===== src/rtl/mem_arb_pkg.sv =====
// mem_arb_pkg
// Shared types and constants for the memory port arbiter slice.
//   state_t      : arbiter FSM states, encoding visible on st_dbg
//   owner_t      : current grant holder, encoding visible on owner_dbg
//   RD_LAT_MIN/MAX and rd_lat_legal() : legal range of the RAM read latency

package mem_arb_pkg;

    typedef enum logic [1:0] {
        S_IDLE  = 2'd0,
        S_ISSUE = 2'd1,
        S_WAIT  = 2'd2,
        S_ACK   = 2'd3
    } state_t;

    typedef enum logic [1:0] {
        OWN_NONE = 2'd0,
        OWN_CPU  = 2'd1,
        OWN_DMA  = 2'd2
    } owner_t;

    localparam int RD_LAT_MIN = 1;
    localparam int RD_LAT_MAX = 3;

    // The latency counter is two bits wide, so only 1..3 can be represented.
    function automatic bit rd_lat_legal(input int lat);
        return (lat >= RD_LAT_MIN) && (lat <= RD_LAT_MAX);
    endfunction

endpackage


===== src/rtl/mem_arb_rr2.sv =====
// mem_arb_rr2
// Combinational two-way round-robin pick.
//   req[1:0] in  : request vector, bit 0 = CPU, bit 1 = DMA
//   last     in  : 1 when the DMA held the most recent grant
//   gnt[1:0] out : one-hot grant (all zero when nothing is requested)

module mem_arb_rr2 (
    input  logic [1:0] req,
    input  logic       last,
    output logic [1:0] gnt
);

    // A lone requester always wins; on a tie the side that was not served
    // last time gets the grant.
    always_comb begin
        gnt = 2'b00;
        case (req)
            2'b01:   gnt = 2'b01;
            2'b10:   gnt = 2'b10;
            2'b11:   gnt = last ? 2'b01 : 2'b10;
            default: gnt = 2'b00;
        endcase
    end

endmodule


===== src/rtl/mem_port_arbiter.sv =====
// mem_port_arbiter
// Shares one single-port synchronous RAM between the CPU and the DMA/loader.
// One access at a time, round-robin on contention, req/ack handshake per side.
//   clk, reset_n                : clock, asynchronous active-low reset
//   cpu_* / dma_*               : requester ports (req, we, be, addr, wdata in;
//                                 rdata, ack, err out)
//   mem_en/we/be/addr/wdata     : RAM control, all zero when mem_en is low
//   mem_rdata                   : RAM read data, valid RD_LAT cycles after mem_en
//   owner_dbg, st_dbg           : current grant holder and FSM state

module mem_port_arbiter
    import mem_arb_pkg::*;
#(
    parameter int ADDR_W    = 32,
    parameter int DATA_W    = 32,
    parameter int RD_LAT    = 1,
    parameter int MEM_WORDS = 1024
) (
    input  logic                clk,
    input  logic                reset_n,

    input  logic                cpu_req,
    input  logic                cpu_we,
    input  logic [DATA_W/8-1:0] cpu_be,
    input  logic [ADDR_W-1:0]   cpu_addr,
    input  logic [DATA_W-1:0]   cpu_wdata,
    output logic [DATA_W-1:0]   cpu_rdata,
    output logic                cpu_ack,
    output logic                cpu_err,

    input  logic                dma_req,
    input  logic                dma_we,
    input  logic [DATA_W/8-1:0] dma_be,
    input  logic [ADDR_W-1:0]   dma_addr,
    input  logic [DATA_W-1:0]   dma_wdata,
    output logic [DATA_W-1:0]   dma_rdata,
    output logic                dma_ack,
    output logic                dma_err,

    output logic                mem_en,
    output logic                mem_we,
    output logic [DATA_W/8-1:0] mem_be,
    output logic [ADDR_W-3:0]   mem_addr,
    output logic [DATA_W-1:0]   mem_wdata,
    input  logic [DATA_W-1:0]   mem_rdata,

    output logic [1:0]          owner_dbg,
    output logic [1:0]          st_dbg
);

    localparam int BE_W   = DATA_W / 8;
    localparam int WIDX_W = ADDR_W - 2;

    if (!rd_lat_legal(RD_LAT)) begin : g_bad_rd_lat
        $error("mem_port_arbiter: RD_LAT must be in 1..3");
    end

    state_t              state;
    state_t              next_state;
    owner_t              owner_q;
    owner_t              last_grant;
    logic                we_q;
    logic [BE_W-1:0]     be_q;
    logic [WIDX_W-1:0]   widx_q;
    logic [DATA_W-1:0]   wdata_q;
    logic                err_q;
    logic [1:0]          cnt_q;
    logic [DATA_W-1:0]   cpu_rdata_q;
    logic [DATA_W-1:0]   dma_rdata_q;
    logic [1:0]          gnt;
    logic                in_range;

    // Byte-offset bits do not take part in word addressing.
    logic                unused_addr_lsbs;
    assign unused_addr_lsbs = ^{cpu_addr[1:0], dma_addr[1:0]};

    mem_arb_rr2 u_rr2 (
        .req  ({dma_req, cpu_req}),
        .last (last_grant == OWN_DMA),
        .gnt  (gnt)
    );

    assign in_range = {2'b00, widx_q} < ADDR_W'(MEM_WORDS);

    // State register.
    always_ff @(posedge clk or negedge reset_n) begin
        if (!reset_n) begin
            state <= S_IDLE;
        end else begin
            state <= next_state;
        end
    end

    // Next-state logic. Out-of-range and write accesses skip the wait state;
    // reads sit in S_WAIT until the counter reaches 1.
    always_comb begin
        next_state = state;
        case (state)
            S_IDLE:  if (gnt != 2'b00) next_state = S_ISSUE;
            S_ISSUE: next_state = (!in_range || we_q) ? S_ACK : S_WAIT;
            S_WAIT:  if (cnt_q == 2'd1) next_state = S_ACK;
            S_ACK:   next_state = S_IDLE;
            default: next_state = S_IDLE;
        endcase
    end

    // Request latch, latency counter, error flag, round-robin history and the
    // per-port read data registers. Everything the RAM sees comes from the
    // latch, so requesters may change their fields after the grant.
    always_ff @(posedge clk or negedge reset_n) begin
        if (!reset_n) begin
            owner_q     <= OWN_NONE;
            last_grant  <= OWN_DMA;
            we_q        <= 1'b0;
            be_q        <= '0;
            widx_q      <= '0;
            wdata_q     <= '0;
            err_q       <= 1'b0;
            cnt_q       <= 2'd0;
            cpu_rdata_q <= '0;
            dma_rdata_q <= '0;
        end else begin
            case (state)
                S_IDLE: begin
                    if (gnt[0]) begin
                        owner_q <= OWN_CPU;
                        we_q    <= cpu_we;
                        be_q    <= cpu_be;
                        widx_q  <= cpu_addr[ADDR_W-1:2];
                        wdata_q <= cpu_wdata;
                        err_q   <= 1'b0;
                    end else if (gnt[1]) begin
                        owner_q <= OWN_DMA;
                        we_q    <= dma_we;
                        be_q    <= dma_be;
                        widx_q  <= dma_addr[ADDR_W-1:2];
                        wdata_q <= dma_wdata;
                        err_q   <= 1'b0;
                    end
                end
                S_ISSUE: begin
                    err_q <= !in_range;
                    if (in_range && !we_q) begin
                        cnt_q <= 2'(RD_LAT);
                    end
                end
                S_WAIT: begin
                    cnt_q <= cnt_q - 2'd1;
                    if (cnt_q == 2'd1) begin
                        if (owner_q == OWN_CPU) begin
                            cpu_rdata_q <= mem_rdata;
                        end else if (owner_q == OWN_DMA) begin
                            dma_rdata_q <= mem_rdata;
                        end
                    end
                end
                S_ACK: begin
                    last_grant <= owner_q;
                    owner_q    <= OWN_NONE;
                end
                default: begin
                    owner_q <= OWN_NONE;
                end
            endcase
        end
    end

    // Output logic. The RAM is only driven in S_ISSUE for an in-range word;
    // the ack pulse and error flag go only to the current owner.
    always_comb begin
        mem_en    = 1'b0;
        mem_we    = 1'b0;
        mem_be    = '0;
        mem_addr  = '0;
        mem_wdata = '0;
        cpu_ack   = 1'b0;
        cpu_err   = 1'b0;
        dma_ack   = 1'b0;
        dma_err   = 1'b0;
        if (state == S_ISSUE && in_range) begin
            mem_en    = 1'b1;
            mem_we    = we_q;
            mem_be    = be_q;
            mem_addr  = widx_q;
            mem_wdata = wdata_q;
        end
        if (state == S_ACK) begin
            if (owner_q == OWN_CPU) begin
                cpu_ack = 1'b1;
                cpu_err = err_q;
            end else if (owner_q == OWN_DMA) begin
                dma_ack = 1'b1;
                dma_err = err_q;
            end
        end
    end

    assign cpu_rdata = cpu_rdata_q;
    assign dma_rdata = dma_rdata_q;
    assign owner_dbg = owner_q;
    assign st_dbg    = state;

endmodule

===== config.mk =====
export PLATFORM = ihp-sg13g2
export DESIGN_NAME = mem_port_arbiter
export DESIGN_NICKNAME = d
export VERILOG_FILES = /design/src/rtl/mem_arb_pkg.sv /design/src/rtl/mem_arb_rr2.sv /design/src/rtl/mem_port_arbiter.sv
export SDC_FILE = /design/constraint.sdc
export NUM_CORES = 1
export LEC_CHECK = 0
export ABC_AREA = 0
export BUFFER_PORTS_ARGS = -buffer_cell sg13g2_buf_2
export CAP_MARGIN = 10
export CORE_MARGIN = 20
export CORE_UTILIZATION = 30
export DETAILED_ROUTE_END_ITERATION = 16
export PLACE_DENSITY = 0.52
export SLEW_MARGIN = 10
export SYNTH_ARGS = -nofsm -noshare
export SYNTH_HDL_FRONTEND = slang
export SYNTH_SLANG_ARGS = --single-unit

===== constraint.sdc =====
create_clock -name clk -period 1.1 [get_ports clk]
set_input_delay 0 -clock clk [delete_from_list [all_inputs] [get_ports clk]]
set_output_delay 0 -clock clk [all_outputs]
set_load 0.03 [all_outputs]

======== Word level (Yosys, flattened, before mapping) ========
Index checks and enable logic that the tools add are counted.
storage, ports and cells
  register bits ........................... 140
  input bits .............................. 174
  word-level logic and storage cells ...... 82
operators by class
  $add $sub $neg .......................... 1
  $lt $le $gt $ge ......................... 1
  eq/ne operators ......................... 14
  muxes and demuxes ....................... 37
  bitwise gates (word level) .............. 1
  reduce and logical (&&, ||, !) cells .... 17
operators by type and width
  operator                                                                count
  32-bit two-way mux                                                      3
  30-bit two-way mux                                                      3
  30-bit by 11-bit < comparator with 1-bit output, second input constant  1
  1-bit two-way mux                                                       17
  2-bit equality test, second input constant                              6
  2-bit two-way mux                                                       6
  4-bit two-way mux                                                       3
  2-bit AND reduction                                                     5
  2-bit by 1-bit equality test with 1-bit output, second input constant   4
  2-bit case mux with 2 select lines                                      2
  2-bit case mux with 4 select lines                                      1
  2-bit nonzero test                                                      4
  2-bit inequality test, second input constant                            3
  2-bit case mux with 3 select lines                                      1
  4-bit AND reduction                                                     1
  3-bit inequality test, second input constant                            1
  3-bit AND reduction                                                     1
  1-bit logical AND                                                       2
  1-bit zero test                                                         2
  2-bit zero test                                                         1
  1-bit case mux with 2 select lines                                      1
  2-bit by 1-bit subtractor with 2-bit output, second input constant      1
  1-bit logical OR                                                        1
  1-bit NOT                                                               1

======== Depth between registers and ports, before layout ========
Gate-level depths: netlist (run 1).
  depth after elaboration ................. 6
  gate-level depth with buffers ........... 8

======== Modules after synthesis ========
Synthesis (run 1) repeated with hierarchy kept, for this count alone.
second synthesis, totals
  cell total of the unflattened synthesis .. 655
  area, all modules ....................... 12,073.0 µm²
by module, submodules not included
  module            times used  cells each  area an instance (µm²)  sequential area each (µm²)
  mem_port_arbiter  1           651         12,040.3                6,858.4
  mem_arb_rr2       1           4           32.7                    0.0

======== Worst setup path after synthesis (run 1) ========
No wires, ideal clock.
  path type ............................... reg-to-reg
  start point ............................. reg state[1] (netlist: st_dbg[1])
  end point ............................... reg cpu_rdata_q[0] (netlist: cpu_rdata[0])
  library setup time ...................... 0.122 ns
  arrival time ............................ 1.073 ns
  path slack .............................. -0.096 ns
  stages on the path, launching flop included .. 8
  clock period less this slack ............ 1.196 ns
  cells stage by stage .................... dfrbpq_1 buf_8 inv_4 nor4_2 nor2b_1 buf_2 buf_8 mux2_1
on the way
  word-level cells in the longest chain between the ends .. 2
RTL lines
  item                           RTL line                 text
  from (decl)                    mem_port_arbiter.sv:58   state_t state;
  from (signal assigned)         mem_port_arbiter.sv:90   state <= next_state;
  2-bit equality test            mem_port_arbiter.sv:123  case (state)
  3-bit AND reduction (no line)  -
  to (signal assigned)           mem_port_arbiter.sv:151  cpu_rdata_q <= mem_rdata;
  to (decl)                      mem_port_arbiter.sv:68   logic [DATA_W-1:0] cpu_rdata_q;
No other way between the ends.
A chain may end at the register's enable or synchronous reset.

======== Final worst setup path (run 1) ========
  start point ............................. reg widx_q[14]
  end point ............................... out mem_wdata[10]
on the way
  word-level cells in the longest chain between the ends .. 3
RTL lines
  item                                             RTL line                 text
  from (decl)                                      mem_port_arbiter.sv:64   logic [WIDX_W-1:0] widx_q;
  from (signal assigned)                           mem_port_arbiter.sv:129  widx_q <= cpu_addr[ADDR_W-1:2];
  from (signal assigned)                           mem_port_arbiter.sv:136  widx_q <= dma_addr[ADDR_W-1:2];
  30-bit by 11-bit < comparator with 1-bit output  mem_port_arbiter.sv:83   assign in_range = {2'b00, widx_q} < ADDR_W'(MEM_WORDS);
  1-bit logical AND                                mem_port_arbiter.sv:180  if (state == S_ISSUE && in_range) begin
  32-bit two-way mux                               mem_port_arbiter.sv:180
  to (decl)                                        mem_port_arbiter.sv:44   output logic [DATA_W-1:0] mem_wdata,
No other way between the ends.

==> flow_summary.ini, run 1 <==
[outcome]
outcome = finished with violations
failed_checks = max-fanout violations, negative setup slack

[drt]
wirelength_mm = 39.0
route.detailed.drc = 0
routed.top_layer = Metal5
wirelength_metal2_mm = 19.4
wl_metal3_mm = 18.9
vias_per_cell = 5.24
first_pass_iters = 5
ant_nets = 0
wl_metal4_um = 771
drt_iter0_drc = 259
avgRoutedWirePerCell_um = 30.5
vias = 6693

[synth]
synth_area_leaders = dfrbpq_1, nand3_1, mux2_1
netlist.top_cell.by_area = dfrbpq_1
syn_avg_cell_area_um2 = 18.6
syn_inst = 642
ys.flop_type = dfrbpq_1
synth_cell_types = 26
yosys_warnings = 1
ys_seq_area_share_pct = 57.5
ys_ff_latch = 140
syn_area_mm2 = 0.0119
yosysTopAreaCellShare_pct = 57.5

[clock_network]
clk_root_buffer_cell = buf_8
clock-sinks = 140
clk_pin_slew_worst_paths_ns = 0.03
cts_buffer_depth = 3
cts-htree-levels = 5
cts_buffers = 49
clk_latency_ns = 0.37
cts_tree = built

[cells_and_area]
num_antenna_cells = 0
drive_gt1_share_pct = 37.6
syn2layout_area_growth_pct = 83.2
nNetsFinal = 1441
final_area_mm2 = 0.0219

[global_routing]
grt_start_max_net_pins = 17
grt_pass1_vias = 7274
grt_use_total_pct = 8.59
overflow = 0
antenna_found_initial = 0
grt_first_pass_wirelength_mm = 55.7

[power]
leakagePower_nw = 1350
peakVddDrop_v = 0.0198
powerDensity_mw_per_mm2 = 1150
power.total_mw = 25.1

[sta]
max_clock_freq_ghz = 0.682
drv_fanout = 1
slew_headroom_pct = 90.7
max_slew.worst_pin.slew_ns = 0.234
fin_skew_ns = 0.00976
setup_viol = 64
hold_viol = 0
period_needed_ns = 1.47
post-route-period-util_pct = 133
setup_slack_ns = -0.367
report.final.slew_viol_count = 0
rsz0062_at_grt = yes

[placement]
place_area_mm2 = 0.0154
place.gp.congestion = 0.621
place_hpwl_mm = 27.7
io_buffers = 289

[critical_path]
endpoint_kind = output port
crit_type = flop to output port
start_kind = flop
required_ns = 1.10
crit_fanout = 8
worstPathArrival_ns = 1.47

[die]
fp.dieArea_mm2 = 0.0573
rows = 52
coreArea_mm2 = 0.0392
die_h_um = 239
nWellTaps = 0
start_util_pct = 30.5
num_io_pins = 314
die_w_um = 239

[job]
cap_violations = 0

[worst_hold_path]
holdCritPathClass = input port to flop
## cells in the mapped netlist, types with 2 or more instances
cell type,number
buf_2,19
nand3_1,138
nor2b_1,2
a21oi_1,2
nand2b_1,2
nor4_2,4
dfrbpq_1,140
buf_8,10
and2_1,49
buf_1,30
mux2_1,65
o21ai_1,5
nor2_1,6
nor4_1,2
nand2_1,143
inv_1,4
buf_4,8
nor3_1,5
## power breakdown
group	total (mW)	internal (mW)	switching [mW]
combinational	7.58	3.86	3.71
clock	6.21	4.35	1.86
sequential	11.3	10.4	0.938
total	25.1	18.6	6.52
## final cells by class
type,count,area [µm²]
clock buffers,50,1510
clock inverters,12,65.3
fillers,1997,17300
inverters,5,39.9
multi-input cells,429,4430
flip-flops and latches,140,6870
tie cells,20,145
repair buffers,622,8810
## metal layers
layer / vias up / global-route usage (%)
Metal1: 3503 / -
Metal2: 3060 / 19.4
Metal3: 128 / 15.2
Metal4: 2 / 0.227
Metal5: - / 0
## sequential cells by signal, indices dropped and copies added, names as in the netlist, 2 cells and up
register and flops:
st_dbg 2, cnt_q 2, dma_rdata 32, widx_q 30
cpu_rdata 32, wdata_q 32, owner_dbg 2, be_q 4
last_grant 2
## kinds of logic after synthesis
family                    count (synthesis)  share of synthesized area, %
DFF                                     140                          57.5
buffers and inverters                    72                          6.49
and+or+nand+nor                         354                          25.2
AOI/OAI and AO/OA                         9                         0.760
other                                     1                        0.0608
xor gates and xnor gates                  1                         0.122
muxes                                    65                          9.88
## critical path, cell delays in order, from the launching register on
cell	delay (ns)
dfrbpq_1	0.18
nor4_2	0.15
nand3_1	0.16
nor3_2	0.14
buf_8	0.15
buf_8	0.09
and2_1	0.12
buf_8	0.10
## final timing paths
path | slack [ns] | startpoint | to | depth (start not counted)
max in group asynchronous | 0.38 | reset_n | err_q$_DFFE_PN0P_ | 4
hold reg to reg | 0.30 | last_grant[1]$_DFFE_PN1P_ | last_grant[1]$_DFFE_PN1P_ | 2
setup / recovery | -0.37 | widx_q[14]$_DFFE_PN0P_ | mem_wdata[10] | 7
hold / removal | 0.19 | cpu_wdata[28] | wdata_q[28]$_DFFE_PN0P_ | 4
min in group asynchronous | 0.26 | reset_n | wdata_q[18]$_DFFE_PN0P_ | 2
setup reg to reg | -0.09 | widx_q[14]$_DFFE_PN0P_ | cnt_q[0]$_DFFE_PN0P_ | 9
## stage by stage
| stage | worst slack, ns | TNS, ns | instances | hold slack (ns) | util, % |
|---|---|---|---|---|---|
| 2_1_floorplan | -0.0162 | -0.485 | 661 | 0.0970 | - |
| 4_1_cts | -0.388 | -18.71 | 1269 | 0.163 | 52.8 |
| 3_3_place_gp | -0.0384 | -0.518 | 1022 | 0.189 | 39.4 |
| 5_1_grt | -0.481 | -27.47 | 1278 | 0.161 | 55.8 |
| 3_5_place_dp | -0.116 | -1.59 | 1025 | 0.191 | 39.4 |
| 6_report | -0.367 | -16.67 | 1278 | 0.189 | 55.8 |
## layout by cell type, fill, tap and decap left out
cell,Yosys,layout
nand2b_1,2,1
inv_1,4,16
o21ai_1,5,5
nand2_1,143,126
buf_4,8,14
nor3_1,5,3
nand3b_1,1,1
dfrbpq_2,0,4
a221oi_1,1,1
inv_8,0,1
mux2_1,65,65
buf_1,30,70
buf_2,19,263
nand3_1,138,138
and2_2,0,12
dlygate4sd3_1,0,169
tielo,1,20
dfrbpq_1,140,136
and2_1,49,37
nand2_2,0,17
nor2_2,0,3
nor3_2,1,3
nor4_2,4,5
a21oi_1,2,2
nor2_1,6,3
buf_16,0,36
nor2b_2,0,2
a21o_1,1,1
nor4_1,2,1
and3_1,1,1
buf_8,10,120
xor2_1,1,1
nand2b_2,0,1
## what timing repair did
item,4_1_cts,5_1_grt
setup endpoints to repair,74,144
resized for setup,119,129
gates cloned,0,0
pin swaps,10,81
hold buffers,169,0
endpoints found under the hold margin,134,0
setup buffers,13,18
Note: power is estimated with default switching activity, not from simulation.
==> run 2: changes to the inputs <==
--- a/config.mk
+++ b/config.mk
@@ -5,7 +5,7 @@
 export SDC_FILE = /design/constraint.sdc
 export NUM_CORES = 1
 export LEC_CHECK = 0
-export ABC_AREA = 0
+export ABC_AREA = 1
 export BUFFER_PORTS_ARGS = -buffer_cell sg13g2_buf_2
 export CAP_MARGIN = 10
 export CORE_MARGIN = 20
==> run 2 against run 1 <==
  * The flow still finishes with violations (max-fanout violations, negative setup slack)
  * Sequential cell count unchanged
  * Fmax rose by 1.7%
  * Clock skew decreased by 0.0034 ns
  * Critical endpoint is now mem_wdata[1]
  * Highest routed layer is now Metal4
  * Wire length down 1.1%
==> flow_summary.ini, run 2 <==
[outcome]
outcome = finished with violations
failed_checks = max-fanout violations, negative setup slack

[cells_and_area]
final_cell_mix = buf_2, nand2_1, dlygate4sd3_1
syn2layout_area_growth_pct = 76.7
num_antenna_cells = 0
nFillCells = 2068
regArea_mm2 = 0.00687
nNetsFinal = 1512
final_area_mm2 = 0.0217
fin_cells = 1348
drive_gt1_share_pct = 40.7
post-route-util_pct = 54.7
final_common_cell = buf_2
multiInputGateArea_mm2 = 0.00427

[sta]
drv_fanout = 1
report.final.slew_viol_count = 0
setup_slack_ns = -0.342
post-route-period-util_pct = 131
max_clock_freq_ghz = 0.694
max_slew.worst_pin.slew_ns = 0.238
fin_tns_setup_ns = -17.11
worst_hold_slack_ns = 0.190
fin_skew_ns = 0.00637
setup_viol = 122
rsz0062_at_grt = yes
period_needed_ns = 1.44
hold_viol = 0
slew_headroom_pct = 90.5

[critical_path]
crit_fanout = 7
endpoint_kind = output port
required_ns = 1.10
crit_type = flop to output port
worstPathArrival_ns = 1.44
start_kind = flop

[synth]
ys.flop_type = dfrbpq_1
synth_area_leaders = dfrbpq_1, nand2_1, o21ai_1
netlist.top_cell.by_area = dfrbpq_1
yosysTopAreaCellShare_pct = 55.8
synth.top_cells.by_count = nand2_1, dfrbpq_1, o21ai_1
syn_inst = 738
syn_avg_cell_area_um2 = 16.7
yosys_warnings = 1
ys_seq_area_share_pct = 55.8
ys_ff_latch = 140
synth_cell_types = 25
yosysMostFrequentCell = nand2_1
syn_area_mm2 = 0.0123

[job]
cap_violations = 0

[die]
rows = 52
nWellTaps = 0
num_io_pins = 314
start_util_pct = 31.0
fp.dieArea_mm2 = 0.0588
die_h_um = 242
coreArea_mm2 = 0.0397
die_w_um = 242

[drt]
first_pass_iters = 4
drt_iter0_drc = 286
vias_per_cell = 5.10
vias = 6873
route.detailed.drc = 0
wirelength_mm = 38.6
avgRoutedWirePerCell_um = 28.6
ant_nets = 0

[clock_network]
clk_root_buffer_cell = buf_8
cts_buffers = 49
clock-sinks = 140
cts_tree = built
clk_latency_ns = 0.37
clk_pin_slew_worst_paths_ns = 0.03
cts-htree-levels = 5
cts_buffer_depth = 3

[placement]
io_buffers = 289
place.gp.congestion = 0.596
place_hpwl_mm = 27.3
pre_cts_ws_ns = 0.0000265
place_area_mm2 = 0.0153
dpl.cell_count = 1093

[global_routing]
grt_start_max_net_pins = 17
grt_pass1_vias = 7463
grt_use_total_pct = 8.34
overflow = 0
antenna_found_initial = 0
grt_first_pass_wirelength_mm = 55.5

[worst_hold_path]
holdCritPathClass = input port to flop

[power]
powerDensity_mw_per_mm2 = 1160
power.total_mw = 25.2
leakagePower_nw = 1380
peakVddDrop_v = 0.0379
[run 2: worst paths after layout]
path                       cells past startpoint                      start  slack [ns]                         to
max                                            9     widx_q[26]$_DFFE_PN0P_       -0.34               mem_wdata[1]
min                                            4                cpu_addr[6]        0.19      widx_q[4]$_DFFE_PN0P_
max reg2reg                                   10      st_dbg[0]$_DFFE_PN0P_       -0.08  cpu_rdata[29]$_DFFE_PN0P_
min reg2reg                                    2  cpu_rdata[31]$_DFFE_PN0P_        0.28  cpu_rdata[31]$_DFFE_PN0P_
max in group asynchronous                      4                    reset_n        0.33   cpu_rdata[5]$_DFFE_PN0P_
min in group asynchronous                      2                    reset_n        0.33   dma_rdata[9]$_DFFE_PN0P_
[run 2: routing by layer]
layer	wire (µm)	track usage (%)
Metal2	19800	19.4
Metal5	0	0
Metal3	18200	14.3
Metal4	602	0.178
[run 2: area by class of cell]
cell class | count | share of cell area [%]
repair buffers | 592 | 39.3
clock buffers | 49 | 6.92
multi-input cells | 479 | 19.6
tie cells | 20 | 0.668
clock inverters | 12 | 0.301
flip-flops and latches | 140 | 31.6
inverters | 56 | 1.52
[run 2: kinds of logic after synthesis]
family                 Yosys count  share of synthesized area, %
other                            1                        0.0590
flip-flops                     140                          55.8
buffers and inverters          118                          10.4
AND/OR/NAND/NOR                380                          26.3
AO/OA/AOI/OAI                   99                          7.48
[run 2: report_power, final]
group          switching, mW  internal, mW
sequential             0.952          10.4
clock                   1.86          4.34
combinational           3.78          3.93
total                   6.60          18.6
[run 2: worst max-delay path, stage by stage, from the launching register on]
cell and delay, ns:
dfrbpq_1 0.19, nor2_2 0.07, nand2_2 0.06, nor2b_2 0.05
nand3_1 0.13, nor2_2 0.16, inv_8 0.08, buf_4 0.11
nor2b_1 0.09, buf_2 0.15
[run 2: timing repair]
| action | CTS | global route |
|---|---|---|
| pin swaps | 12 | 39 |
| resized for setup | 103 | 143 |
| endpoints found under the hold margin | 136 | 0 |
| setup buffers | 10 | 20 |
| hold buffers | 169 | 0 |
| endpoints found under the setup margin | 52 | 181 |
